The PDK used here is IHP SG13G2 with a modified .lib file: the timing, capacitance and power values were changed, while the .lef, .gds and wire RC files are unchanged. All results below are for the modified .lib, and differ from what the original PDK gives.

<file path="src/rtl/isqrt_bisect_unit_if.sv">
// Request/response bundle for the bisection square-root engine.
// The requester drives the master side and the engine sits on the slave side.
interface isqrt_bisect_unit_if #(
  parameter int W = 32
);
  logic           START;
  logic [W-1:0]   N;
  logic           ROUND;
  logic           BUSY;
  logic           DONE;
  logic [W/2:0]   ROOT;
  logic [W/2:0]   REM;

  modport master (
    output START, N, ROUND,
    input  BUSY, DONE, ROOT, REM
  );

  modport slave (
    input  START, N, ROUND,
    output BUSY, DONE, ROOT, REM
  );
endinterface

</file>
<file path="src/rtl/isqrt_bisect_unit.sv">
// Integer square root by bisection on [lo, hi): one halving per cycle, W/2 steps,
// then a finish cycle that forms the floor remainder and applies optional rounding.
module isqrt_bisect_unit #(
  parameter int W = 32
) (
  input  logic                 CLK,
  input  logic                 RESET,
  isqrt_bisect_unit_if.slave   bus
);
  localparam int HW    = W / 2;
  localparam int RW    = HW + 1;
  localparam int ITERS = HW;
  localparam int CW    = $clog2(ITERS + 1);

  localparam logic [1:0] S_IDLE   = 2'd0;
  localparam logic [1:0] S_ITER   = 2'd1;
  localparam logic [1:0] S_FINISH = 2'd2;

  logic [1:0]    state_q, state_d;
  logic [W-1:0]  ncap_q, ncap_d;
  logic          round_q, round_d;
  logic [RW-1:0] lo_q, lo_d;
  logic [RW-1:0] hi_q, hi_d;
  logic [CW-1:0] count_q, count_d;
  logic          busy_q, busy_d;
  logic          done_q, done_d;
  logic [RW-1:0] root_q, root_d;
  logic [RW-1:0] rem_q, rem_d;

  logic [RW-1:0]     mid;
  logic [2*RW-1:0]   mid_sq;
  logic [W-1:0]      lo_sq;
  logic [RW-1:0]     rem_fl;

  function automatic logic [RW-1:0] round_root(input logic [RW-1:0] r,
                                               input logic [RW-1:0] rem,
                                               input logic          nearest);
    // rem > r exactly when N lies past (r + 0.5)^2 = r^2 + r + 0.25
    if (nearest && (rem > r)) return r + RW'(1);
    return r;
  endfunction

  // Bisection probe: mid squared at full width so hi = 2^(W/2) never wraps
  assign mid    = RW'(({1'b0, lo_q} + {1'b0, hi_q}) >> 1);
  assign mid_sq = (2*RW)'(mid) * (2*RW)'(mid);

  // Finish: lo is the floor root, so lo^2 fits in W bits and the remainder in RW bits
  assign lo_sq  = W'(lo_q) * W'(lo_q);
  assign rem_fl = RW'(ncap_q - lo_sq);

  always_comb begin
    state_d = state_q;
    ncap_d  = ncap_q;
    round_d = round_q;
    lo_d    = lo_q;
    hi_d    = hi_q;
    count_d = count_q;
    busy_d  = busy_q;
    done_d  = 1'b0;
    root_d  = root_q;
    rem_d   = rem_q;
    case (state_q)
      S_IDLE: begin
        if (bus.START) begin
          ncap_d  = bus.N;
          round_d = bus.ROUND;
          lo_d    = '0;
          hi_d    = RW'(1) << HW;
          count_d = '0;
          busy_d  = 1'b1;
          state_d = S_ITER;
        end
      end
      S_ITER: begin
        if (mid_sq <= (2*RW)'(ncap_q)) lo_d = mid;
        else                           hi_d = mid;
        count_d = count_q + CW'(1);
        if (count_q == CW'(ITERS - 1)) state_d = S_FINISH;
      end
      S_FINISH: begin
        root_d  = round_root(lo_q, rem_fl, round_q);
        rem_d   = rem_fl;
        done_d  = 1'b1;
        busy_d  = 1'b0;
        state_d = S_IDLE;
      end
      default: state_d = S_IDLE;
    endcase
  end

  always_ff @(posedge CLK) begin
    if (RESET) begin
      state_q <= S_IDLE;
      ncap_q  <= '0;
      round_q <= 1'b0;
      lo_q    <= '0;
      hi_q    <= '0;
      count_q <= '0;
      busy_q  <= 1'b0;
      done_q  <= 1'b0;
      root_q  <= '0;
      rem_q   <= '0;
    end else begin
      state_q <= state_d;
      ncap_q  <= ncap_d;
      round_q <= round_d;
      lo_q    <= lo_d;
      hi_q    <= hi_d;
      count_q <= count_d;
      busy_q  <= busy_d;
      done_q  <= done_d;
      root_q  <= root_d;
      rem_q   <= rem_d;
    end
  end

  assign bus.BUSY = busy_q;
  assign bus.DONE = done_q;
  assign bus.ROOT = root_q;
  assign bus.REM  = rem_q;
endmodule
</file>
<file path="src/flat_wrapper.sv">
// flat-port wrapper written by rule: the top's interface ports become plain ports
module isqrt_bisect_unit_flat 
#(
  parameter int W = 32
)
  (CLK, RESET, bus_START, bus_N, bus_ROUND, bus_BUSY, bus_DONE, bus_ROOT, bus_REM);
  isqrt_bisect_unit_if #(.W(W)) bus_i ();
  input  logic CLK;
  input  logic RESET;
  input wire logic [$bits(bus_i.START)-1:0] bus_START;
  input wire logic [$bits(bus_i.N)-1:0] bus_N;
  input wire logic [$bits(bus_i.ROUND)-1:0] bus_ROUND;
  output wire logic [$bits(bus_i.BUSY)-1:0] bus_BUSY;
  output wire logic [$bits(bus_i.DONE)-1:0] bus_DONE;
  output wire logic [$bits(bus_i.ROOT)-1:0] bus_ROOT;
  output wire logic [$bits(bus_i.REM)-1:0] bus_REM;
  assign bus_i.START = bus_START;
  assign bus_i.N = bus_N;
  assign bus_i.ROUND = bus_ROUND;
  assign bus_BUSY = bus_i.BUSY;
  assign bus_DONE = bus_i.DONE;
  assign bus_ROOT = bus_i.ROOT;
  assign bus_REM = bus_i.REM;
  isqrt_bisect_unit #(.W(W)) u_core (.CLK(CLK), .RESET(RESET), .bus(bus_i));
endmodule
</file>
<file path="config.mk">
export PLATFORM = ihp-sg13g2
export DESIGN_NAME = isqrt_bisect_unit_flat
export DESIGN_NICKNAME = d
export VERILOG_FILES = /design/src/rtl/isqrt_bisect_unit_if.sv /design/src/rtl/isqrt_bisect_unit.sv /design/src/flat_wrapper.sv
export SDC_FILE = /design/constraint.sdc
export NUM_CORES = 1
export LEC_CHECK = 0
export ABC_AREA = 0
export BUFFER_PORTS_ARGS = -buffer_cell sg13g2_buf_2
export CORE_MARGIN = 25
export CORE_UTILIZATION = 34
export DETAILED_ROUTE_END_ITERATION = 6
export LIB_FILES = /design/modified/sg13g2_stdcell_typ_1p20V_25C.lib
export PLACE_DENSITY = 0.51
export SYNTH_ARGS = -nofsm -noshare
export SYNTH_HDL_FRONTEND = slang
export SYNTH_SLANG_ARGS = --single-unit
</file>
<file path="constraint.sdc">
create_clock -name CLK -period 26.2 [get_ports CLK]
set_input_delay 2.62 -clock CLK [delete_from_list [all_inputs] [get_ports CLK]]
set_output_delay 2.62 -clock CLK [all_outputs]
set_load 0.005 [all_outputs]
</file>
<file path="ihp-sg13g2_excerpts/config.mk">
# From ihp-sg13g2/config.mk (excerpt)
# A value set with ?= is a default, which the design's own settings replace.
export DONT_USE_CELLS += \
sg13g2_lgcp_1 \
sg13g2_sighold \
sg13g2_slgcp_1 \
sg13g2_dfrbp_2
export MIN_ROUTING_LAYER    ?= Metal2
export MAX_ROUTING_LAYER    ?= Metal5
</file>
<file path="ihp-sg13g2_excerpts/tech.lef">
# From ihp-sg13g2/lef/sg13g2_tech.lef (excerpt)
LAYER Metal2
  TYPE ROUTING ;
  DIRECTION VERTICAL ;
  PITCH 0.48 ;
  WIDTH 0.20 ;
END Metal2
LAYER Metal3
  TYPE ROUTING ;
  DIRECTION HORIZONTAL ;
  PITCH 0.42 ;
  WIDTH 0.20 ;
END Metal3
LAYER Metal4
  TYPE ROUTING ;
  DIRECTION VERTICAL ;
  PITCH 0.48 ;
  WIDTH 0.20 ;
END Metal4
LAYER Metal5
  TYPE ROUTING ;
  DIRECTION HORIZONTAL ;
  PITCH 0.42 ;
  WIDTH 0.20 ;
END Metal5
# From ihp-sg13g2/lef/sg13g2_stdcell.lef (excerpt)
SITE CoreSite
  CLASS CORE ;
  SIZE 0.48 BY 3.78 ;
END CoreSite
</file>
<file path="ihp-sg13g2_excerpts/setRC.tcl">
# From ihp-sg13g2/setRC.tcl (excerpt)
# kohm/um and pF/um, for estimates until the routed wires are extracted.
set_layer_rc -layer Metal2 -resistance 2.53519E-03 -capacitance 1.69121E-04
set_layer_rc -layer Metal3 -resistance 1.54329E-03 -capacitance 1.82832E-04
set_layer_rc -layer Metal4 -resistance 6.31424E-04 -capacitance 1.66454E-04
set_layer_rc -layer Metal5 -resistance 6.84051E-04 -capacitance 8.57431E-05
set_wire_rc -signal -resistance 2.07259E-03 -capacitance 1.73072E-04
set_wire_rc -clock -resistance 2.48603E-03 -capacitance 1.44812E-04
</file>
<file path="ihp-sg13g2_excerpts/modified/cells.lib">
/* modified .lib: these are not the original PDK's values */
/* An excerpt, not the whole library; the values are the modified ones that the flow read. It holds,
   for a selection of cell families, the type with the most total area after synthesis of the first
   run. It also covers part of the worst setup path after layout of the first run. Some of that
   path's arcs have their delay table, with only the index points near the path's slews and loads.
   Where several tables fit an arc's edges, the slowest sets its delay; tables that set no delay on
   this path are left out. The other tables are samples, cut to their first index points. Everything
   else is left out. */
/* /design/modified/sg13g2_stdcell_typ_1p20V_25C.lib (modified) */
library (sg13g2_stdcell_typ_1p20V_25C) {
  delay_model : table_lookup;
  capacitive_load_unit (1,pf);
  leakage_power_unit : "1pW";
  time_unit : "1ns";
  voltage_unit : "1V";
  input_threshold_pct_fall : 50;
  input_threshold_pct_rise : 50;
  nom_voltage : 1.2;
  output_threshold_pct_fall : 50;
  output_threshold_pct_rise : 50;
  slew_lower_threshold_pct_fall : 20;
  slew_lower_threshold_pct_rise : 20;
  slew_upper_threshold_pct_fall : 80;
  slew_upper_threshold_pct_rise : 80;
  power_lut_template (POWER_7x7ds1) {
    variable_1 : input_transition_time;
    variable_2 : total_output_net_capacitance;
  }
  lu_table_template (TIMING_DELAY_7x7ds1) {
    variable_1 : input_net_transition;
    variable_2 : total_output_net_capacitance;
  }
  power_lut_template (passive_POWER_7x1ds1) {
    variable_1 : input_transition_time;
  }
  cell (sg13g2_a21oi_1) {
    area : 9.072;
    cell_leakage_power : 210.638;
    pin (Y) {
      direction : "output";
      function : "!((A1*A2)+B1)";
      max_capacitance : 0.3;
    }
    pin (A1) {
      direction : "input";
      capacitance : 0.00464144;
    }
    pin (A2) {
      direction : "input";
      capacitance : 0.00469621;
    }
    pin (B1) {
      direction : "input";
      capacitance : 0.00443257;
    }
  }
  cell (sg13g2_a221oi_1) {
    area : 14.5152;
    pin (Y) {
      direction : "output";
      function : "!((A1*A2)+(B1*B2)+C1)";
      max_capacitance : 0.3;
      timing () {
        related_pin : "A2";
        timing_sense : negative_unate;
        timing_type : combinational;
        when : "(A1 * B1 * !B2 * !C1)";
        cell_rise (TIMING_DELAY_7x7ds1) {
          index_1 ("0.0186, 0.0966, 0.174, 0.3294");
          index_2 ("0.001, 0.0234, 0.039, 0.0648");
          values ( \
            "0.143531, 0.385118, 0.551166, 0.825394", \
            "0.180154, 0.423262, 0.58956, 0.864445", \
            "0.205034, 0.451599, 0.618162, 0.893066", \
            "0.242275, 0.502802, 0.671316, 0.946468" \
          );
        }
      }
    }
    pin (A1) {
      direction : "input";
      capacitance : 0.00456849;
    }
    pin (A2) {
      direction : "input";
      capacitance : 0.0046238;
    }
    pin (B1) {
      direction : "input";
      capacitance : 0.00450378;
    }
    pin (B2) {
      direction : "input";
      capacitance : 0.00465171;
    }
    pin (C1) {
      direction : "input";
      capacitance : 0.00439809;
    }
  }
  cell (sg13g2_and2_1) {
    area : 9.072;
    cell_leakage_power : 235.313;
    pin (X) {
      direction : "output";
      function : "(A*B)";
      max_capacitance : 0.3;
      timing () {
        related_pin : "A";
        timing_sense : positive_unate;
        timing_type : combinational;
        cell_rise (TIMING_DELAY_7x7ds1) {
          index_1 ("0.0186, 0.0966");
          index_2 ("0.001, 0.0234, 0.039");
          values ( \
            "0.079557, 0.162098, 0.214542", \
            "0.118185, 0.201894, 0.254246" \
          );
        }
      }
    }
    pin (A) {
      direction : "input";
      capacitance : 0.00272054;
    }
    pin (B) {
      direction : "input";
      capacitance : 0.00271365;
    }
  }
  cell (sg13g2_buf_1) {
    area : 7.2576;
    cell_leakage_power : 100.388;
    pin (X) {
      direction : "output";
      function : "A";
      max_capacitance : 0.3;
      timing () {
        related_pin : "A";
        timing_sense : positive_unate;
        timing_type : combinational;
        cell_rise (TIMING_DELAY_7x7ds1) {
          index_1 ("0.0966, 0.174, 0.3294, 0.6408, 1.263");
          index_2 ("0.0234, 0.039, 0.0648");
          values ( \
            "0.159674, 0.206376, 0.283218", \
            "0.182734, 0.229347, 0.306319", \
            "0.216893, 0.263419, 0.340043", \
            "0.266439, 0.312565, 0.389092", \
            "0.337234, 0.383277, 0.459193" \
          );
        }
      }
    }
    pin (A) {
      direction : "input";
      capacitance : 0.00242183;
    }
  }
  cell (sg13g2_dfrbpq_1) {
    area : 48.9888;
    cell_leakage_power : 934.244;
    pin (Q) {
      direction : "output";
      function : "IQ";
      max_capacitance : 0.3;
      timing () {
        related_pin : "CLK";
        timing_sense : non_unate;
        timing_type : rising_edge;
        cell_fall (TIMING_DELAY_7x7ds1) {
          index_1 ("0.0186, 0.0966");
          index_2 ("0.001, 0.0234, 0.039");
          values ( \
            "0.171256, 0.232121, 0.270541", \
            "0.213002, 0.274007, 0.312579" \
          );
        }
      }
    }
    pin (CLK) {
      direction : "input";
      capacitance : 0.00382216;
      internal_power () {
        rise_power (passive_POWER_7x1ds1) {
          index_1 ("0.0186, 0.0966, 0.174");
          values ( \
            "0.0086165, 0.00831519, 0.00833578" \
          );
        }
      }
    }
    pin (D) {
      direction : "input";
      capacitance : 0.00195908;
    }
    pin (RESET_B) {
      direction : "input";
      capacitance : 0.00701959;
    }
    ff (IQ,IQN) {
      clear : "RESET_B'";
      clocked_on : "CLK";
      next_state : "D";
    }
  }
  cell (sg13g2_inv_1) {
    area : 5.4432;
    cell_leakage_power : 105.215;
    pin (Y) {
      direction : "output";
      function : "!(A)";
      max_capacitance : 0.3;
      timing () {
        related_pin : "A";
        timing_sense : negative_unate;
        timing_type : combinational;
        cell_rise (TIMING_DELAY_7x7ds1) {
          index_1 ("0.0186, 0.0966, 0.174");
          index_2 ("0.001, 0.0234");
          values ( \
            "0.0220042, 0.0908397", \
            "0.0426217, 0.136296", \
            "0.0529215, 0.172302" \
          );
        }
      }
    }
    pin (A) {
      direction : "input";
      capacitance : 0.0042725;
    }
  }
  cell (sg13g2_mux2_1) {
    area : 18.144;
    cell_leakage_power : 209.388;
    pin (X) {
      direction : "output";
      function : "(!S*A0)+(S*A1)";
      max_capacitance : 0.3;
      timing () {
        related_pin : "A0";
        timing_sense : positive_unate;
        timing_type : combinational;
        cell_rise (TIMING_DELAY_7x7ds1) {
          index_1 ("0.0186, 0.0966");
          index_2 ("0.001, 0.0234, 0.039");
          values ( \
            "0.0855388, 0.162, 0.210062", \
            "0.12399, 0.200812, 0.248977" \
          );
        }
      }
    }
    pin (A0) {
      direction : "input";
      capacitance : 0.00308641;
    }
    pin (A1) {
      direction : "input";
      capacitance : 0.00320192;
    }
    pin (S) {
      direction : "input";
      capacitance : 0.00560584;
    }
  }
  cell (sg13g2_nand2_1) {
    area : 7.2576;
    cell_leakage_power : 116.994;
    pin (Y) {
      direction : "output";
      function : "!(A*B)";
      max_capacitance : 0.3;
      timing () {
        related_pin : "A";
        timing_sense : negative_unate;
        timing_type : combinational;
        cell_fall (TIMING_DELAY_7x7ds1) {
          index_1 ("0.6408, 1.263");
          index_2 ("0.001, 0.0234, 0.039");
          values ( \
            "0.213229, 0.669258, 0.8727", \
            "0.28156, 0.902955, 1.17097" \
          );
        }
      }
    }
    pin (A) {
      direction : "input";
      capacitance : 0.00328996;
    }
    pin (B) {
      direction : "input";
      capacitance : 0.00339506;
    }
  }
  cell (sg13g2_nor2_1) {
    area : 7.2576;
    cell_leakage_power : 133.507;
    pin (Y) {
      direction : "output";
      function : "!(A+B)";
      max_capacitance : 0.3;
    }
    pin (A) {
      direction : "input";
      capacitance : 0.00377044;
    }
    pin (B) {
      direction : "input";
      capacitance : 0.00361963;
    }
  }
  cell (sg13g2_nor2_2) {
    area : 10.8864;
    pin (Y) {
      direction : "output";
      function : "!(A+B)";
      max_capacitance : 0.3;
      timing () {
        related_pin : "B";
        timing_sense : negative_unate;
        timing_type : combinational;
        cell_fall (TIMING_DELAY_7x7ds1) {
          index_1 ("0.174, 0.3294, 0.6408");
          index_2 ("0.001, 0.0234, 0.039");
          values ( \
            "0.0602414, 0.139951, 0.175465", \
            "0.0751167, 0.186439, 0.233796", \
            "0.0939541, 0.251161, 0.319062" \
          );
        }
      }
    }
    pin (A) {
      direction : "input";
      capacitance : 0.00719612;
    }
    pin (B) {
      direction : "input";
      capacitance : 0.00694936;
    }
  }
  cell (sg13g2_o21ai_1) {
    area : 9.072;
    cell_leakage_power : 197.558;
    pin (Y) {
      direction : "output";
      function : "!((A1+A2)*B1)";
      max_capacitance : 0.3;
      timing () {
        related_pin : "B1";
        timing_sense : negative_unate;
        timing_type : combinational;
        when : "(!A1 * A2)";
        cell_rise (TIMING_DELAY_7x7ds1) {
          index_1 ("0.3294, 0.6408");
          index_2 ("0.001, 0.0234");
          values ( \
            "0.111557, 0.335791", \
            "0.14425, 0.456284" \
          );
        }
      }
      internal_power () {
        related_pin : "B1";
        rise_power (POWER_7x7ds1) {
          index_1 ("0.0186, 0.0966");
          index_2 ("0.001, 0.0234, 0.039");
          values ( \
            "0.0014327, 0.00186716, 0.00186071", \
            "0.00130295, 0.00166749, 0.00170045" \
          );
        }
      }
    }
    pin (A1) {
      direction : "input";
      capacitance : 0.00438302;
    }
    pin (A2) {
      direction : "input";
      capacitance : 0.00434278;
    }
    pin (B1) {
      direction : "input";
      capacitance : 0.00417252;
    }
  }
  cell (sg13g2_or2_1) {
    area : 9.072;
    cell_leakage_power : 216.003;
    pin (X) {
      direction : "output";
      function : "(A+B)";
      max_capacitance : 0.3;
    }
    pin (A) {
      direction : "input";
      capacitance : 0.00311063;
    }
    pin (B) {
      direction : "input";
      capacitance : 0.00289437;
    }
  }
  cell (sg13g2_or4_1) {
    area : 14.5152;
    pin (X) {
      direction : "output";
      function : "(A+B+C+D)";
      max_capacitance : 0.3;
      timing () {
        related_pin : "A";
        timing_sense : positive_unate;
        timing_type : combinational;
        cell_fall (TIMING_DELAY_7x7ds1) {
          index_1 ("0.0966, 0.174, 0.3294");
          index_2 ("0.0234, 0.039, 0.0648");
          values ( \
            "0.431217, 0.491383, 0.58032", \
            "0.459318, 0.518977, 0.60881", \
            "0.502993, 0.563692, 0.653977" \
          );
        }
      }
    }
    pin (A) {
      direction : "input";
      capacitance : 0.00326069;
    }
    pin (B) {
      direction : "input";
      capacitance : 0.00314641;
    }
    pin (C) {
      direction : "input";
      capacitance : 0.00310513;
    }
    pin (D) {
      direction : "input";
      capacitance : 0.00300169;
    }
  }
  cell (sg13g2_tiehi) {
    area : 7.2576;
    cell_leakage_power : 76.6473;
    pin (L_HI) {
      direction : "output";
      function : "1";
    }
  }
  cell (sg13g2_xnor2_1) {
    area : 14.5152;
    cell_leakage_power : 323.313;
    pin (Y) {
      direction : "output";
      function : "!(A^B)";
      max_capacitance : 0.3;
      timing () {
        related_pin : "A";
        timing_sense : non_unate;
        timing_type : combinational;
        cell_rise (TIMING_DELAY_7x7ds1) {
          index_1 ("0.3294, 0.6408");
          index_2 ("0.039, 0.0648");
          values ( \
            "0.569035, 0.789212", \
            "0.705482, 0.946345" \
          );
        }
      }
      internal_power () {
        related_pin : "B";
        rise_power (POWER_7x7ds1) {
          index_1 ("0.0186, 0.0966, 0.174");
          index_2 ("0.001, 0.0234, 0.039");
          values ( \
            "0.00453416, 0.00451531, 0.00441244", \
            "0.00434196, 0.00443182, 0.00440998", \
            "0.00434514, 0.00443976, 0.00440842" \
          );
        }
      }
    }
    pin (A) {
      direction : "input";
      capacitance : 0.00618397;
    }
    pin (B) {
      direction : "input";
      capacitance : 0.00559714;
    }
  }
}
</file>
Results with the modified .lib:
== After elaboration in Yosys (flattened, before gate mapping) ==
Cells that the tools add are included.

* Register bits after elaboration: 110
* Word-level logic and storage cells: 53

* Add/subtract/negate cells: 4
* $mul: 2
* Order comparisons: 2
* Eq/ne operators: 7
* Mux-type cells: 18
* Reductions and logical operators: 10

{| class="wikitable"
|+ Operators with widths
! kind !! count
|-
| $mux 17 || 6
|-
| $pmux 17 s2 || 2
|-
| $le 34x32->1 || 1
|-
| $mul 17x17->34 || 1
|-
| $add 17x17->18 || 1
|-
| $add 17x1->17 const B || 1
|-
| $gt 17x17->1 || 1
|-
| $mul 17x17->17 || 1
|-
| $sub 17x17->17 || 1
|-
| $pmux 5 s2 || 1
|-
| $reduce_and 2->1 || 4
|-
| $reduce_and 3->1 || 2
|-
| $add 5x1->5 const B || 1
|-
| $eq 5x4->1 const B || 1
|-
| $mux 5 || 1
|-
| $mux 1 || 4
|-
| $mux 2 || 2
|-
| $ne 2x1->1 const B || 2
|-
| $ne 2x2->1 const B || 2
|-
| $pmux 2 s2 || 1
|-
| $reduce_bool 2->1 || 2
|-
| $eq 2x1->1 const B || 1
|-
| $eq 2x2->1 const B || 1
|-
| $logic_not 2->1 || 1
|-
| 2 further kinds || 2
|}

== Longest topological paths before layout ==
Gate-level depths: netlist of the first run.

* Depth in word-level cells: 7
* Gate-level depth with buffers: 53
* Mapped depth without buffers: 35

== Worst setup path before layout of the first run ==
OpenSTA, ideal clock, no wires.

* Path type: reg2reg
* Start point: reg u_core.hi_q[6]
* End point: reg u_core.lo_q[10]
* Arrival time: 9.298 ns
* Data required time: 26.054 ns
* Setup slack: 16.757 ns
* Stages on the path, launching flop included: 47
* Path buffers: 11
* Clock period less this slack: 9.443 ns
* Cell sequence: dfrbpq_1 -> buf_8 -> xnor2_1 -> buf_2 -> nor3_2 -> nand4_1 -> a21o_1 -> buf_2 -> a21o_1 -> buf_2 -> a21oi_1 -> xor2_1 -> xnor2_1 -> xor2_1 -> xor2_1 -> o21ai_1 -> xnor2_1 -> nand3_1 -> [... 11 more ...] -> nand3_1 -> a21oi_2 -> nand3b_1 -> a221oi_1 -> nand4_1 -> o21ai_1 -> o21ai_1 -> or2_1 -> a221oi_1 -> nor4_1 -> or4_1 -> buf_4 -> a21o_1 -> buf_8 -> o21ai_1 -> buf_8 -> buf_16 -> o21ai_1

* Cells in the longest elaborated chain, start to end: 5
* Elaborated cells on any way between the ends: 7
* Classes of those cells: add/sub (1); mul (1); order compare (1); eq/ne (1); mux (2); reduce/logical (1)

{| class="wikitable"
|+ RTL lines
! what !! RTL line !! source
|-
| start, declared || isqrt_bisect_unit.sv:23 || <nowiki>logic [RW-1:0] hi_q, hi_d;</nowiki>
|-
| start signal, assigned || isqrt_bisect_unit.sv:108 || <nowiki>hi_q <= hi_d;</nowiki>
|-
| $add 17x17->18 * || isqrt_bisect_unit.sv:44 || <nowiki>assign mid = RW'(({1'b0, lo_q} + {1'b0, hi_q}) >> 1);</nowiki>
|-
| $mul 17x17->34 || isqrt_bisect_unit.sv:45 || <nowiki>assign mid_sq = (2*RW)'(mid) * (2*RW)'(mid);</nowiki>
|-
| $le 34x32->1 || isqrt_bisect_unit.sv:75 || <nowiki>if (mid_sq <= (2*RW)'(ncap_q)) lo_d = mid;</nowiki>
|-
| $ne 2x1->1 (no line) || - ||
|-
| $reduce_and 3->1 (no line) || - ||
|-
| end signal, assigned || isqrt_bisect_unit.sv:107 || <nowiki>lo_q <= lo_d;</nowiki>
|-
| end, declared || isqrt_bisect_unit.sv:22 || <nowiki>logic [RW-1:0] lo_q, lo_d;</nowiki>
|}

Every way passes the cells marked *; elsewhere a longest branch is shown, timed or not. The select of a mux whose other input is x is not followed.
A chain may end at the register's enable or synchronous reset.

== Worst setup path in the final report of the first run ==
* Start point: reg u_core.lo_q[2]
* End point: reg u_core.lo_q[4]

* Cells in the longest elaborated chain, start to end: 5
* Elaborated cells on any way between the ends: 7
* Classes of those cells: add/sub (1); mul (1); order compare (1); eq/ne (1); mux (2); reduce/logical (1)

{| class="wikitable"
|+ RTL lines
! what !! RTL line
|-
| $add 17x17->18 * || isqrt_bisect_unit.sv:44
|-
| $mul 17x17->34 || isqrt_bisect_unit.sv:45
|-
| $le 34x32->1 || isqrt_bisect_unit.sv:75
|-
| $ne 2x1->1 (no line) || -
|-
| $reduce_and 3->1 (no line) || -
|}

Marks and branches as above.

== The excerpt's cells in the synthesized netlist of the first run ==
{| class="wikitable"
|+ Instances and area
! cell type !! count !! total area (sq um)
|-
| xnor2_1 || 467 || 6778.6
|-
| dfrbpq_1 || 110 || 5388.8
|-
| o21ai_1 || 485 || 4399.9
|-
| nand2_1 || 537 || 3897.3
|-
| a21oi_1 || 422 || 3828.4
|-
| nor2_1 || 468 || 3396.6
|-
| buf_1 || 412 || 2990.1
|-
| a221oi_1 || 115 || 1669.2
|-
| mux2_1 || 73 || 1324.5
|-
| and2_1 || 122 || 1106.8
|-
| or2_1 || 82 || 743.9
|-
| inv_1 || 117 || 636.9
|-
| or4_1 || 17 || 246.8
|-
| nor2_2 || 8 || 87.1
|-
| tiehi || 1 || 7.3
|-
| types not in the excerpt (22) || 1283 || 14412.6
|-
| total || 4719 || 50914.7
|}

== Worst setup path after layout of the first run, arc by arc ==
Loads are pin plus wire capacitance. Wire resistance can move a delay away from a plain table lookup.

* Path type: reg2reg
* Launch clock arrival: 0.2518 ns

{| class="wikitable"
|+ Arcs
! cell type !! timing arc !! edge in and out !! input wire delay (ns) !! input slew (ns) !! fanout !! load (pF) !! cell delay (ns) !! arrival at the output (ns)
|-
| dfrbpq_1 || CLK->Q || rise->fall || 0.0000 || 0.0304 || 7 || 0.0359 || 0.2690 || 0.5207
|-
| nor2_1 || A->Y || fall->rise || 0.0003 || 0.1278 || 7 || 0.0416 || 0.3972 || 0.9182
|-
| nor2_2 || B->Y || rise->fall || 0.0006 || 0.4361 || 6 || 0.0320 || 0.2384 || 1.1572
|-
| a221oi_1 || A2->Y || fall->rise || 0.0001 || 0.1725 || 8 || 0.0522 || 0.7578 || 1.9151
|-
| buf_1 || A->X || rise->rise || 0.0012 || 0.8402 || 8 || 0.0427 || 0.3459 || 2.2622
|-
| buf_1 || A->X || rise->rise || 0.0003 || 0.1953 || 4 || 0.0269 || 0.1976 || 2.4601
|-
| a21o_1 || A2->X || rise->rise || 0.0001 || 0.1244 || 2 || 0.0080 || 0.1802 || 2.6404
|-
| nand3_1 || B->Y || rise->fall || 0.0001 || 0.0615 || 8 || 0.0613 || 0.8537 || 3.4942
|-
| nand2_1 || B->Y || fall->rise || 0.0016 || 1.0970 || 7 || 0.0612 || 1.1945 || 4.6903
|-
| nand2_1 || A->Y || rise->fall || 0.0010 || 0.9514 || 1 || 0.0080 || 0.4146 || 5.1060
|-
| xnor2_1 || A->Y || fall->rise || 0.0001 || 0.3589 || 6 || 0.0474 || 0.6530 || 5.7590
|-
| or3_1 || A->X || rise->rise || 0.0014 || 0.6170 || 2 || 0.0084 || 0.3641 || 6.1246
|-
| [... 17 more ...] || - || - || - || - || - || - || - || -
|-
| o21ai_1 || A1->Y || fall->rise || 0.0024 || 0.8251 || 1 || 0.0059 || 0.3485 || 12.8024
|-
| o21ai_1 || A2->Y || rise->fall || 0.0001 || 0.2597 || 2 || 0.0087 || 0.1825 || 12.9850
|-
| or2_1 || A->X || fall->fall || 0.0001 || 0.1868 || 2 || 0.0101 || 0.2485 || 13.2336
|-
| a221oi_1 || A2->Y || fall->rise || 0.0000 || 0.0766 || 3 || 0.0137 || 0.3081 || 13.5417
|-
| nor4_1 || A->Y || rise->fall || 0.0001 || 0.2830 || 1 || 0.0048 || 0.1534 || 13.6952
|-
| or4_1 || A->X || fall->fall || 0.0000 || 0.1031 || 3 || 0.0268 || 0.4464 || 14.1416
|-
| a21oi_1 || A2->Y || fall->rise || 0.0007 || 0.1640 || 7 || 0.0355 || 0.3804 || 14.5228
|-
| buf_1 || A->X || rise->rise || 0.0006 || 0.3838 || 7 || 0.0433 || 0.2839 || 14.8072
|-
| buf_1 || A->X || rise->rise || 0.0015 || 0.1952 || 7 || 0.0373 || 0.2287 || 15.0374
|-
| buf_1 || A->X || rise->rise || 0.0005 || 0.1690 || 8 || 0.0439 || 0.2419 || 15.2798
|-
| nand3_1 || B->Y || rise->fall || 0.0004 || 0.1973 || 1 || 0.0064 || 0.2738 || 15.5540
|-
| o21ai_1 || B1->Y || fall->rise || 0.0001 || 0.4072 || 1 || 0.0025 || 0.1357 || 15.6898
|}

* Arrival time: 15.6898 ns
* Data required time: 26.2959 ns
* Setup slack: 10.6060 ns

Results with the modified .lib:
==> flow_metrics.py, run 1 <==
metrics = {
    "power": {
        "seq_power_share_pct": 48.4,
        "total_leakage_power_nw": 8240,
        "power_frac_clock_pct": 34.8,
        "p_comb_share_pct": 16.8,
        "switching_share_pct": 30.3,
        "internal_power_mw": 0.258,
        "vdd_ir_drop_max_mv": 0.372,
        "power_density_mw_per_mm2": 7.54,
        "p_switching_mw": 0.116,
    },
    "synth": {
        "synthMuxAreaShare_pct": 2.64,
        "ys_warn_count": 1,
        "avgSynthCellArea_sq_um": 10.8,
        "synth_area_sq_mm": 0.0509,
        "yosys.area_share.simple_pct": 32.7,
        "synth_comb_area_leader": "simple AND/OR/NAND/NOR gates",
        "synth_xor_xnor_area_share_pct": 18.0,
        "ys_ff_latch": 110,
        "synth_compound_gate_area_share_pct": 25.7,
        "synth.yosys.seq_area_share_pct": 10.6,
        "synth_cell_types": 37,
        "synthCells": 4719,
    },
    "clocking": {
        "cts_hold_buf": 0,
        "cts_inserted_buffers": 17,
        "cts_resized": 0,
        "numClockSinks": 110,
        "clkTransAtPathRegs_ns": 0.03,
        "cts_tree": "done",
        "clk_latency_ns": 0.28,
        "htreeDepth": 4,
        "clockBufferDepth": 2,
        "root_buffer": "buf_16",
        "cts_setup_buffers": 0,
    },
    "floorplanning": {
        "dieArea_sq_mm": 0.191,
        "die_h_microns": 437,
        "io_pins": 72,
        "rows": 101,
        "core-area_sq_mm": 0.148,
        "die_w_microns": 437,
        "n_tap_cell": 0,
        "start_util_pct": 34.5,
    },
    "timing": {
        "worstMarginPinSlew_ns": 1.15,
        "finalWorstPathRequiredPeriod_ns": 15.59,
        "final.setup.tns_ns": 0,
        "setup_violations": 0,
        "max_freq_mhz": 64.1,
        "whs_ns": 0.353,
        "relSlewSlack_pct": 54.3,
        "clock_skew_ns": 0.0290,
        "drv_fanout": 1,
        "maxSlewViolCount": 0,
        "final.period_utilization_pct": 59.5,
        "grt_setup_unrepaired": "false",
        "hold_violations": 0,
    },
    "run": {
        "cap_viol_max_count": 0,
    },
    "layout": {
        "drive_gt1_share_pct": 2.63,
        "fin_nets": 4708,
        "fin_util_pct": 34.4,
        "syn_to_final_growth_pct": -0.378,
        "antennaDiodeCount": 0,
    },
    "route": {
        "vias_per_cell": 6.77,
        "avgRoutedWirePerCell_microns": 29.9,
        "drc_errors": 0,
        "first_iter_violations": 1845,
        "drt_pass1_iterations": 5,
        "via_count": 31648,
        "drt_wl_total_microns": 140000,
        "ant_nets": 0,
    },
    "global_routing": {
        "grt_max_degree": 17,
        "antenna_found_initial": 0,
        "grt_use_total_pct": 9.19,
        "grt_pass1_wl_microns": 209000,
        "grt_pass1_vias": 30616,
        "overflow": 0,
    },
    "setup_path": {
        "slowest_stage": "nand2_1",
        "criticalPathCategory": "reg2reg",
        "critPathArrivalTime_ns": 15.69,
        "cp.required_ns": 26.30,
        "max_stage_delay_ns": 1.19,
        "critPathLaunchType": "flip-flop",
        "cp-end-kind": "flip-flop",
        "path_max_fanout": 8,
    },
    "placed_design": {
        "place_hpwl_microns": 117000,
        "gp_congestion": 0.521,
        "io_buffers": 71,
    },
    "status": {
        "violations": "max-fanout violations",
        "status": "complete, but fails checks",
    },
    "min_path": {
        "hp-class": "reg2reg",
    },
}
==> metrics by stage <==
stage	cells	instance area, sq um	total power [mW]	setup WS (ns)
after CTS	4672	50700	0.379	10.80
final	4672	50700	0.382	10.61
after floorplan	4828	51700	0.235	16.76
after global routing	4672	50700	0.393	9.23
after global placement	4653	49900	0.251	10.92
after detailed placement	4653	49900	0.251	10.83
==> registers in the layout, indices dropped and copies added (netlist names), 2 cells and up <==
signal / flops
u_core.ncap_q: 32
u_core.bus.REM: 17
u_core.bus.ROOT: 17
u_core.hi_q: 17
u_core.lo_q: 17
u_core.count_q: 5
u_core.state_q: 2
==> area by class of cell <==
| class | count | area (sq um) |
|---|---|---|
| multi-input combinational | 3942 | 40300 |
| tie | 110 | 798 |
| inverter | 117 | 637 |
| timing repair buffer | 374 | 2840 |
| fill | 10243 | 96800 |
| sequential | 110 | 5390 |
| clock buffer | 19 | 800 |
==> metal layers <==
metal / track usage, % / vias to the layer above / routed length [microns] / part of all wire, %
Metal2: 21.4 / 14773 / 67700 / 48
Metal3: 15.6 / 916 / 65100 / 47
Metal1: - / 15933 / - / -
Metal4: 0.312 / 26 / 6730 / 4.8
Metal5: 0 / - / 162 / 0.12
==> worst paths after layout <==
| path | startpoint | to | slack (ns) | depth (start not counted) |
|---|---|---|---|---|
| worst max register to register | u_core.lo_q[2] | u_core.lo_q[4] | 10.61 | 40 |
| worst min-delay path | u_core.count_q[4] | u_core.state_q[1] | 0.35 | 1 |
| worst max-delay path | u_core.lo_q[2] | u_core.lo_q[4] | 10.61 | 40 |
| worst min register to register | u_core.count_q[4] | u_core.state_q[1] | 0.35 | 1 |
==> cells in the mapped netlist <==
master / count / area [sq um]
a21o_1: 134 / 1700
a21oi_1: 422 / 3830
a21oi_2: 11 / 160
a221oi_1: 115 / 1670
a22oi_1: 123 / 1330
and2_1: 122 / 1110
and3_1: 27 / 343
and4_1: 30 / 435
buf_1: 412 / 2990
buf_16: 2 / 90.7
buf_2: 96 / 871
buf_4: 27 / 392
buf_8: 12 / 283
dfrbpq_1: 110 / 5390
inv_1: 117 / 637
mux2_1: 73 / 1320
mux2_2: 1 / 20.0
nand2_1: 537 / 3900
nand2_2: 7 / 76.2
nand2b_1: 95 / 862
nand3_1: 188 / 1710
nand3b_1: 19 / 241
nand4_1: 64 / 697
nor2_1: 468 / 3400
nor2_2: 8 / 87.1
nor2b_1: 61 / 553
nor3_1: 135 / 1220
nor3_2: 4 / 65.3
nor4_1: 52 / 566
nor4_2: 2 / 43.5
o21ai_1: 485 / 4400
or2_1: 82 / 744
or3_1: 30 / 381
or4_1: 17 / 247
tiehi: 1 / 7.26
xnor2_1: 467 / 6780
xor2_1: 163 / 2370
==> power groups by stage <==
stage                     Clock, mW  Sequential (mW)  Combinational, mW
after detailed placement          0            0.187             0.0639
after floorplan                   0            0.183             0.0521
after CTS                     0.129            0.186             0.0643
final                         0.133            0.185             0.0643
after global routing          0.135            0.186             0.0719
after global placement            0            0.187             0.0640
==> logic make-up after synthesis <==
family                 Yosys count
AND/OR/NAND/NOR               1948
XOR/XNOR                       630
buffers and inverters          666
multiplexers                    74
AO/OA/AOI/OAI                 1290
flip-flops                     110
other                            1
==> worst max-delay path: cells and delay by family, from the launching register on <==
kind / cells / cell delay, ns
and+or+nand+nor: 21 / 9.05
DFF: 1 / 0.27
xor gates and xnor gates: 2 / 0.86
AOI/OAI and AO/OA: 12 / 3.95
buffers and inverters: 5 / 1.30
==> cells in the final DEF (no fill, tap or decap), types with 123 or more instances in the layout <==
cell type,n
nor3_1,135
a22oi_1,123
nand3_1,188
nand2_1,537
a21o_1,134
a21oi_1,422
buf_1,303
xor2_1,163
nor2_1,468
xnor2_1,467
o21ai_1,485
Power figures use the tool's default switching activity.
==> inputs of run 2 (changes only) <==
--- a/config.mk
+++ b/config.mk
@@ -5,7 +5,7 @@
 export SDC_FILE = /design/constraint.sdc
 export NUM_CORES = 1
 export LEC_CHECK = 0
-export ABC_AREA = 0
+export ABC_AREA = 1
 export BUFFER_PORTS_ARGS = -buffer_cell sg13g2_buf_2
 export CORE_MARGIN = 25
 export CORE_UTILIZATION = 34
==> constraint.sdc (replaced) <==
create_clock -name CLK -period 14.6 [get_ports CLK]
set_input_delay 1.46 -clock CLK [delete_from_list [all_inputs] [get_ports CLK]]
set_output_delay 1.46 -clock CLK [all_outputs]
set_load 0.005 [all_outputs]
Results with the modified .lib:
==> run 2 against run 1 <==
  * Clock-buffer cell count unchanged
  * Maximum frequency increased by 43%
  * Critical path depth increased by 22
  * Via count decreased by 34%
  * Worst setup slack got worse by 6.9 ns
  * The run still ends with max-fanout violations unresolved
  * Core utilization increased by 0.12 points
==> flow_metrics.py, run 2 <==
metrics = {
    "status": {
        "status": "complete, but fails checks",
        "violations": "max-fanout violations",
    },
    "floorplanning": {
        "core-area_sq_mm": 0.114,
        "io_pins": 72,
        "start_util_pct": 34.5,
        "die_w_microns": 391,
        "dieArea_sq_mm": 0.153,
        "n_tap_cell": 0,
        "die_h_microns": 391,
        "rows": 89,
    },
    "layout": {
        "multi_input_area_sq_mm": 0.0280,
        "antennaDiodeCount": 0,
        "layout_common_cells": "nor2_1 (1,121), inv_1 (487), xnor2_1 (365)",
        "fin_nets": 3871,
        "seq_area_sq_mm": 0.00539,
        "layout_commonest_cell": "nor2_1",
        "top_register": "u_core.ncap_q",
        "fill_cells": 8063,
        "syn_to_final_growth_pct": 0.000101,
        "largest_register_ff_count": 32,
        "drive_gt1_share_pct": 13.3,
        "final_cells": 3835,
        "stdcell_area_sq_mm": 0.0395,
    },
    "setup_path": {
        "slowest_stage": "nand2_2",
        "crit_family": "simple AND/OR/NAND/NOR gates",
        "r2r_end": "u_core.hi_q[0]",
        "critPathLaunchType": "flip-flop",
        "cp-end-kind": "flip-flop",
        "cp_num_buf_inv": 7,
        "cp.required_ns": 14.68,
        "criticalPathCategory": "reg2reg",
        "critPathMostFrequentCell": "nor2b_2",
        "reg2reg_setup_slack_ns": 3.68,
        "r2r_cells": 62,
        "critPathArrivalTime_ns": 11.00,
        "r2r-start": "u_core.lo_q[0]",
        "max_stage_delay_ns": 0.62,
        "path_max_fanout": 8,
    },
    "clocking": {
        "clockBufferDepth": 2,
        "cts_setup_buffers": 0,
        "cts_resized": 0,
        "root_buffer": "buf_16",
        "cts_hold_buf": 0,
        "numClockSinks": 110,
        "htreeDepth": 4,
        "cts_tree": "done",
        "clkTransAtPathRegs_ns": 0.03,
        "clk_latency_ns": 0.26,
        "cts_inserted_buffers": 17,
    },
    "timing": {
        "clock_skew_ns": 0.0177,
        "max_freq_mhz": 91.6,
        "final.setup.tns_ns": 0,
        "hold_violations": 0,
        "setup_violations": 0,
        "finalWorstPathRequiredPeriod_ns": 10.92,
        "maxSlewViolCount": 0,
        "relSlewSlack_pct": 54.4,
        "worst_slack_ns": 3.68,
        "final.period_utilization_pct": 74.8,
        "drv_fanout": 1,
        "grt_setup_unrepaired": "false",
        "worstMarginPinSlew_ns": 1.14,
    },
    "run": {
        "cap_viol_max_count": 0,
    },
    "route": {
        "ant_nets": 0,
        "avgRoutedWirePerCell_microns": 23.2,
        "via_count": 20873,
        "drt_pass1_iterations": 4,
        "drt_wl_total_microns": 89100,
        "first_iter_violations": 796,
        "vias_per_cell": 5.44,
        "drc_errors": 0,
    },
    "placed_design": {
        "dp_cells": 3816,
        "gp_congestion": 0.490,
        "io_buffers": 71,
        "pre_cts_ws_ns": 3.57,
        "postPlaceCellArea_sq_mm": 0.0387,
        "place_hpwl_microns": 77300,
    },
    "power": {
        "switching_share_pct": 65.0,
        "internal_power_mw": 1.16,
        "seq_power_share_pct": 11.5,
        "total_leakage_power_nw": 6380,
        "power_frac_clock_pct": 7.0,
        "power_density_mw_per_mm2": 84.1,
        "p_switching_mw": 2.16,
        "p_comb_share_pct": 81.4,
        "fin_total_pwr_mw": 3.32,
        "vdd_ir_drop_max_mv": 1.67,
    },
    "synth": {
        "synth_area_sq_mm": 0.0395,
        "ys_warn_count": 1,
        "synth_top_area_share_pct": 20.6,
        "synth_most_common_cell": "nor2_1",
        "ys_top_cells_by_area": "nor2_1 (21%), dfrbpq_1 (14%), xnor2_1 (13%)",
        "synth_cell_types": 37,
        "ys_ff_latch": 110,
        "avgSynthCellArea_sq_um": 10.7,
        "synthFlopType": "dfrbpq_1",
        "synth_top_cell_by_area": "nor2_1",
        "synth.yosys.seq_area_share_pct": 13.6,
        "synthCells": 3684,
        "ys_top_cells_by_count": "nor2_1 (1,121), inv_1 (487), xnor2_1 (365)",
    },
    "global_routing": {
        "overflow": 0,
        "grt_pass1_wl_microns": 135000,
        "grt_use_total_pct": 7.47,
        "grt_pass1_vias": 21050,
        "antenna_found_initial": 0,
        "grt_max_degree": 17,
    },
    "min_path": {
        "min_from": "u_core.count_q[1]",
        "hp-class": "reg2reg",
        "hold_path_depth": 2,
        "min_to": "u_core.count_q[1]",
    },
}
run 2: stage by stage:
stage	hold WS (ns)	util, %
after global placement	0.345	33.8
after detailed placement	0.347	33.8
after floorplan	0.325	-
after global routing	0.382	34.5
final	0.360	34.5
after CTS	0.357	34.5
run 2: area by class of cell:
type,instances,share of cell area [%]
Tie cell,110,2.02
Clock buffer,19,2.03
Multi-Input combinational cell,2887,70.8
Timing Repair Buffer,167,3.39
Inverter,542,8.09
Sequential cell,110,13.6
run 2: worst register-to-register path: cells and delay by family (launching register included):
family,cells,stage delay [ns]
AOI/OAI and AO/OA,2,0.30
buffers and inverters,7,1.20
and+or+nand+nor,48,7.84
DFF,1,0.34
xor gates and xnor gates,5,1.06
run 2: cells by family (layout without fill, tap and decap cells):
family,count (synthesis),count (layout),share of synthesized area (%)
AO/OA/AOI/OAI,370,370,9.39
XOR/XNOR,439,439,16.1
buffers and inverters,686,728,15.5
flip-flops,110,110,13.6
other,1,110,0.0184
AND/OR/NAND/NOR,2078,2078,45.3
run 2: worst max-delay path by stage:
| stage | from | end | slack (ns) | cells past startpoint |
|---|---|---|---|---|
| after CTS | u_core.lo_q[0] | u_core.hi_q[1] | 3.54 | 62 |
| after detailed placement | u_core.lo_q[0] | u_core.hi_q[0] | 3.57 | 62 |
| after floorplan | u_core.lo_q[0] | u_core.lo_q[13] | 6.52 | 70 |
| final | u_core.lo_q[0] | u_core.hi_q[0] | 3.68 | 62 |
| after global routing | u_core.lo_q[0] | u_core.hi_q[0] | 2.48 | 63 |
| after global placement | u_core.lo_q[0] | u_core.lo_q[3] | 3.85 | 64 |
run 2: power by group through the flow:
stage | Sequential (mW) | Clock, mW | Combinational [mW]
2_1_floorplan | 0.371 | 0 | 2.24
3_3_place_gp | 0.388 | 0 | 2.69
3_5_place_dp | 0.387 | 0 | 2.71
4_1_cts | 0.384 | 0.236 | 2.72
5_1_grt | 0.387 | 0.247 | 3.05
6_report | 0.383 | 0.234 | 2.71
run 2: layer usage:
layer | up-vias | routed length (microns) | track usage [%]
Metal2 | 9118 | 43100 | 16.1
Metal4 | 4 | 1780 | 0.0682
Metal3 | 247 | 44100 | 13.8
Metal5 | - | 147 | 0.0398
Metal1 | 11504 | - | -
==> inputs of run 3 (changes only) <==
==> constraint.sdc (replaced) <==
create_clock -name CLK -period 10.9 [get_ports CLK]
set_input_delay 1.09 -clock CLK [delete_from_list [all_inputs] [get_ports CLK]]
set_output_delay 1.09 -clock CLK [all_outputs]
set_load 0.005 [all_outputs]
Results with the modified .lib:
==> run 3 against run 2 <==
  * The run still ends with max-fanout violations unresolved
  * Critical path depth decreased by 2
  * Worst hold slack got worse by 0.0094 ns
  * Sequential share of layout area is 0.069 points lower
  * Largest power group unchanged
==> flow_metrics.py, run 3 (same netlist as run 2, synthesis figures left out) <==
metrics = {
    "status": {
        "status": "complete, but fails checks",
        "violations": "max-fanout violations",
    },
    "setup_path": {
        "cp.required_ns": 10.98,
        "path_max_fanout": 8,
        "critPathLaunchType": "flip-flop",
        "cp-end-kind": "flip-flop",
        "critPathArrivalTime_ns": 9.98,
        "slowest_stage": "xor2_1",
        "criticalPathCategory": "reg2reg",
        "max_stage_delay_ns": 0.41,
        "critPathMostFrequentCell": "nor2b_2",
    },
    "timing": {
        "drv_fanout": 1,
        "final.setup.tns_ns": 0,
        "hold_violations": 0,
        "clock_skew_ns": 0.0216,
        "relSlewSlack_pct": 72.4,
        "worst_slack_ns": 1.00,
        "max_freq_mhz": 101,
        "setup_violations": 0,
        "final.period_utilization_pct": 90.8,
        "grt_setup_unrepaired": "false",
        "worstMarginPinSlew_ns": 0.692,
        "finalWorstPathRequiredPeriod_ns": 9.90,
        "maxSlewViolCount": 0,
    },
    "run": {
        "cap_viol_max_count": 0,
    },
    "layout": {
        "layout_common_cells": "nor2_1 (1,121), inv_1 (487), xnor2_1 (365)",
        "fin_nets": 3892,
        "antennaDiodeCount": 0,
        "largest_register_ff_count": 32,
        "layout_commonest_cell": "nor2_1",
        "top_register": "u_core.ncap_q",
        "drive_gt1_share_pct": 13.5,
        "fill_cells": 8050,
        "syn_to_final_growth_pct": 0.510,
    },
    "placed_design": {
        "io_buffers": 71,
        "gp_congestion": 0.474,
        "pre_cts_ws_ns": 0.699,
        "place_hpwl_microns": 77200,
    },
    "route": {
        "drt_pass1_iterations": 5,
        "drt_wl_total_microns": 89500,
        "drc_errors": 0,
        "first_iter_violations": 836,
        "via_count": 21033,
        "avgRoutedWirePerCell_microns": 23.2,
        "ant_nets": 0,
        "vias_per_cell": 5.45,
    },
    "clocking": {
        "clockBufferDepth": 2,
        "numClockSinks": 110,
        "cts_hold_buf": 0,
        "clkTransAtPathRegs_ns": 0.03,
        "cts_inserted_buffers": 17,
        "cts_tree": "done",
        "clk_latency_ns": 0.27,
        "htreeDepth": 4,
        "root_buffer": "buf_16",
    },
    "power": {
        "total_leakage_power_nw": 6370,
        "vdd_ir_drop_max_mv": 2.32,
        "power_density_mw_per_mm2": 112,
    },
    "floorplanning": {
        "die_w_microns": 391,
        "core-area_sq_mm": 0.114,
        "dieArea_sq_mm": 0.153,
        "start_util_pct": 34.5,
        "die_h_microns": 391,
        "rows": 89,
        "io_pins": 72,
        "n_tap_cell": 0,
    },
    "min_path": {
        "hp-class": "reg2reg",
    },
    "global_routing": {
        "grt_pass1_wl_microns": 136000,
        "grt_pass1_vias": 21032,
        "grt_use_total_pct": 7.54,
        "grt_max_degree": 17,
        "overflow": 0,
        "antenna_found_initial": 0,
    },
}
## run 3: cell count changes in the layout (fill, tap and decap cells not counted), sizes merged
cell  change
buf      +21
## run 3: routing by layer
metal | GRT usage (%) | part of all wire, % | routed length, microns
Metal2 | 16.3 | 48 | 43000
Metal3 | 14.0 | 50 | 44400
Metal4 | 0.0600 | 2.1 | 1910
Metal5 | 0.0288 | 0.24 | 214
## run 3: through the flow
stage          instances  cell area, sq um  power [mW]  utilization [%]  hold slack (ns)
4_1_cts             3846             39600        4.46             34.6            0.356
3_5_place_dp        3827             38800        4.14             33.9            0.346
2_1_floorplan       3793             40300        3.49                -            0.325
3_3_place_gp        3827             38800        4.13             33.9            0.342
6_report            3856             39700        4.46             34.7            0.350
5_1_grt             3856             39700        4.94             34.7            0.390
## run 3: final timing paths
check,from,end,slack [ns],cells after the start
min,u_core.count_q[1],u_core.count_q[1],0.35,2
max,u_core.lo_q[0],u_core.hi_q[0],1.00,60
max reg2reg,u_core.lo_q[0],u_core.hi_q[0],1.00,60
min reg2reg,u_core.count_q[1],u_core.count_q[1],0.35,2
## run 3: timing repair
action                     in CTS  in global routing
setup endpoints to repair       0                 30
setup buffers                   0                 10
gates resized for setup         0                  1
## run 3: cell type report
class | instances | area [sq um] | share of cell area (%)
multi-input cells | 2887 | 28000 | 70.5
flip-flops and latches | 110 | 5390 | 13.6
inverters | 542 | 3200 | 8.05
repair buffers | 188 | 1540 | 3.87
clock buffers | 19 | 800 | 2.01
tie cells | 110 | 798 | 2.01
## run 3: worst max-delay path, delay by kind of cell, from the launching register on
kind / cells / cell delay, ns
buffers and inverters: 8 / 1.23
and+or+nand+nor: 44 / 6.14
DFF: 1 / 0.35
xor gates and xnor gates: 4 / 1.22
AOI/OAI and AO/OA: 4 / 0.75
## run 3: power by group
| group | switching, mW | internal, mW |
|---|---|---|
| registers | 0.0380 | 0.475 |
| clock network | 0.154 | 0.151 |
| logic | 2.70 | 0.938 |
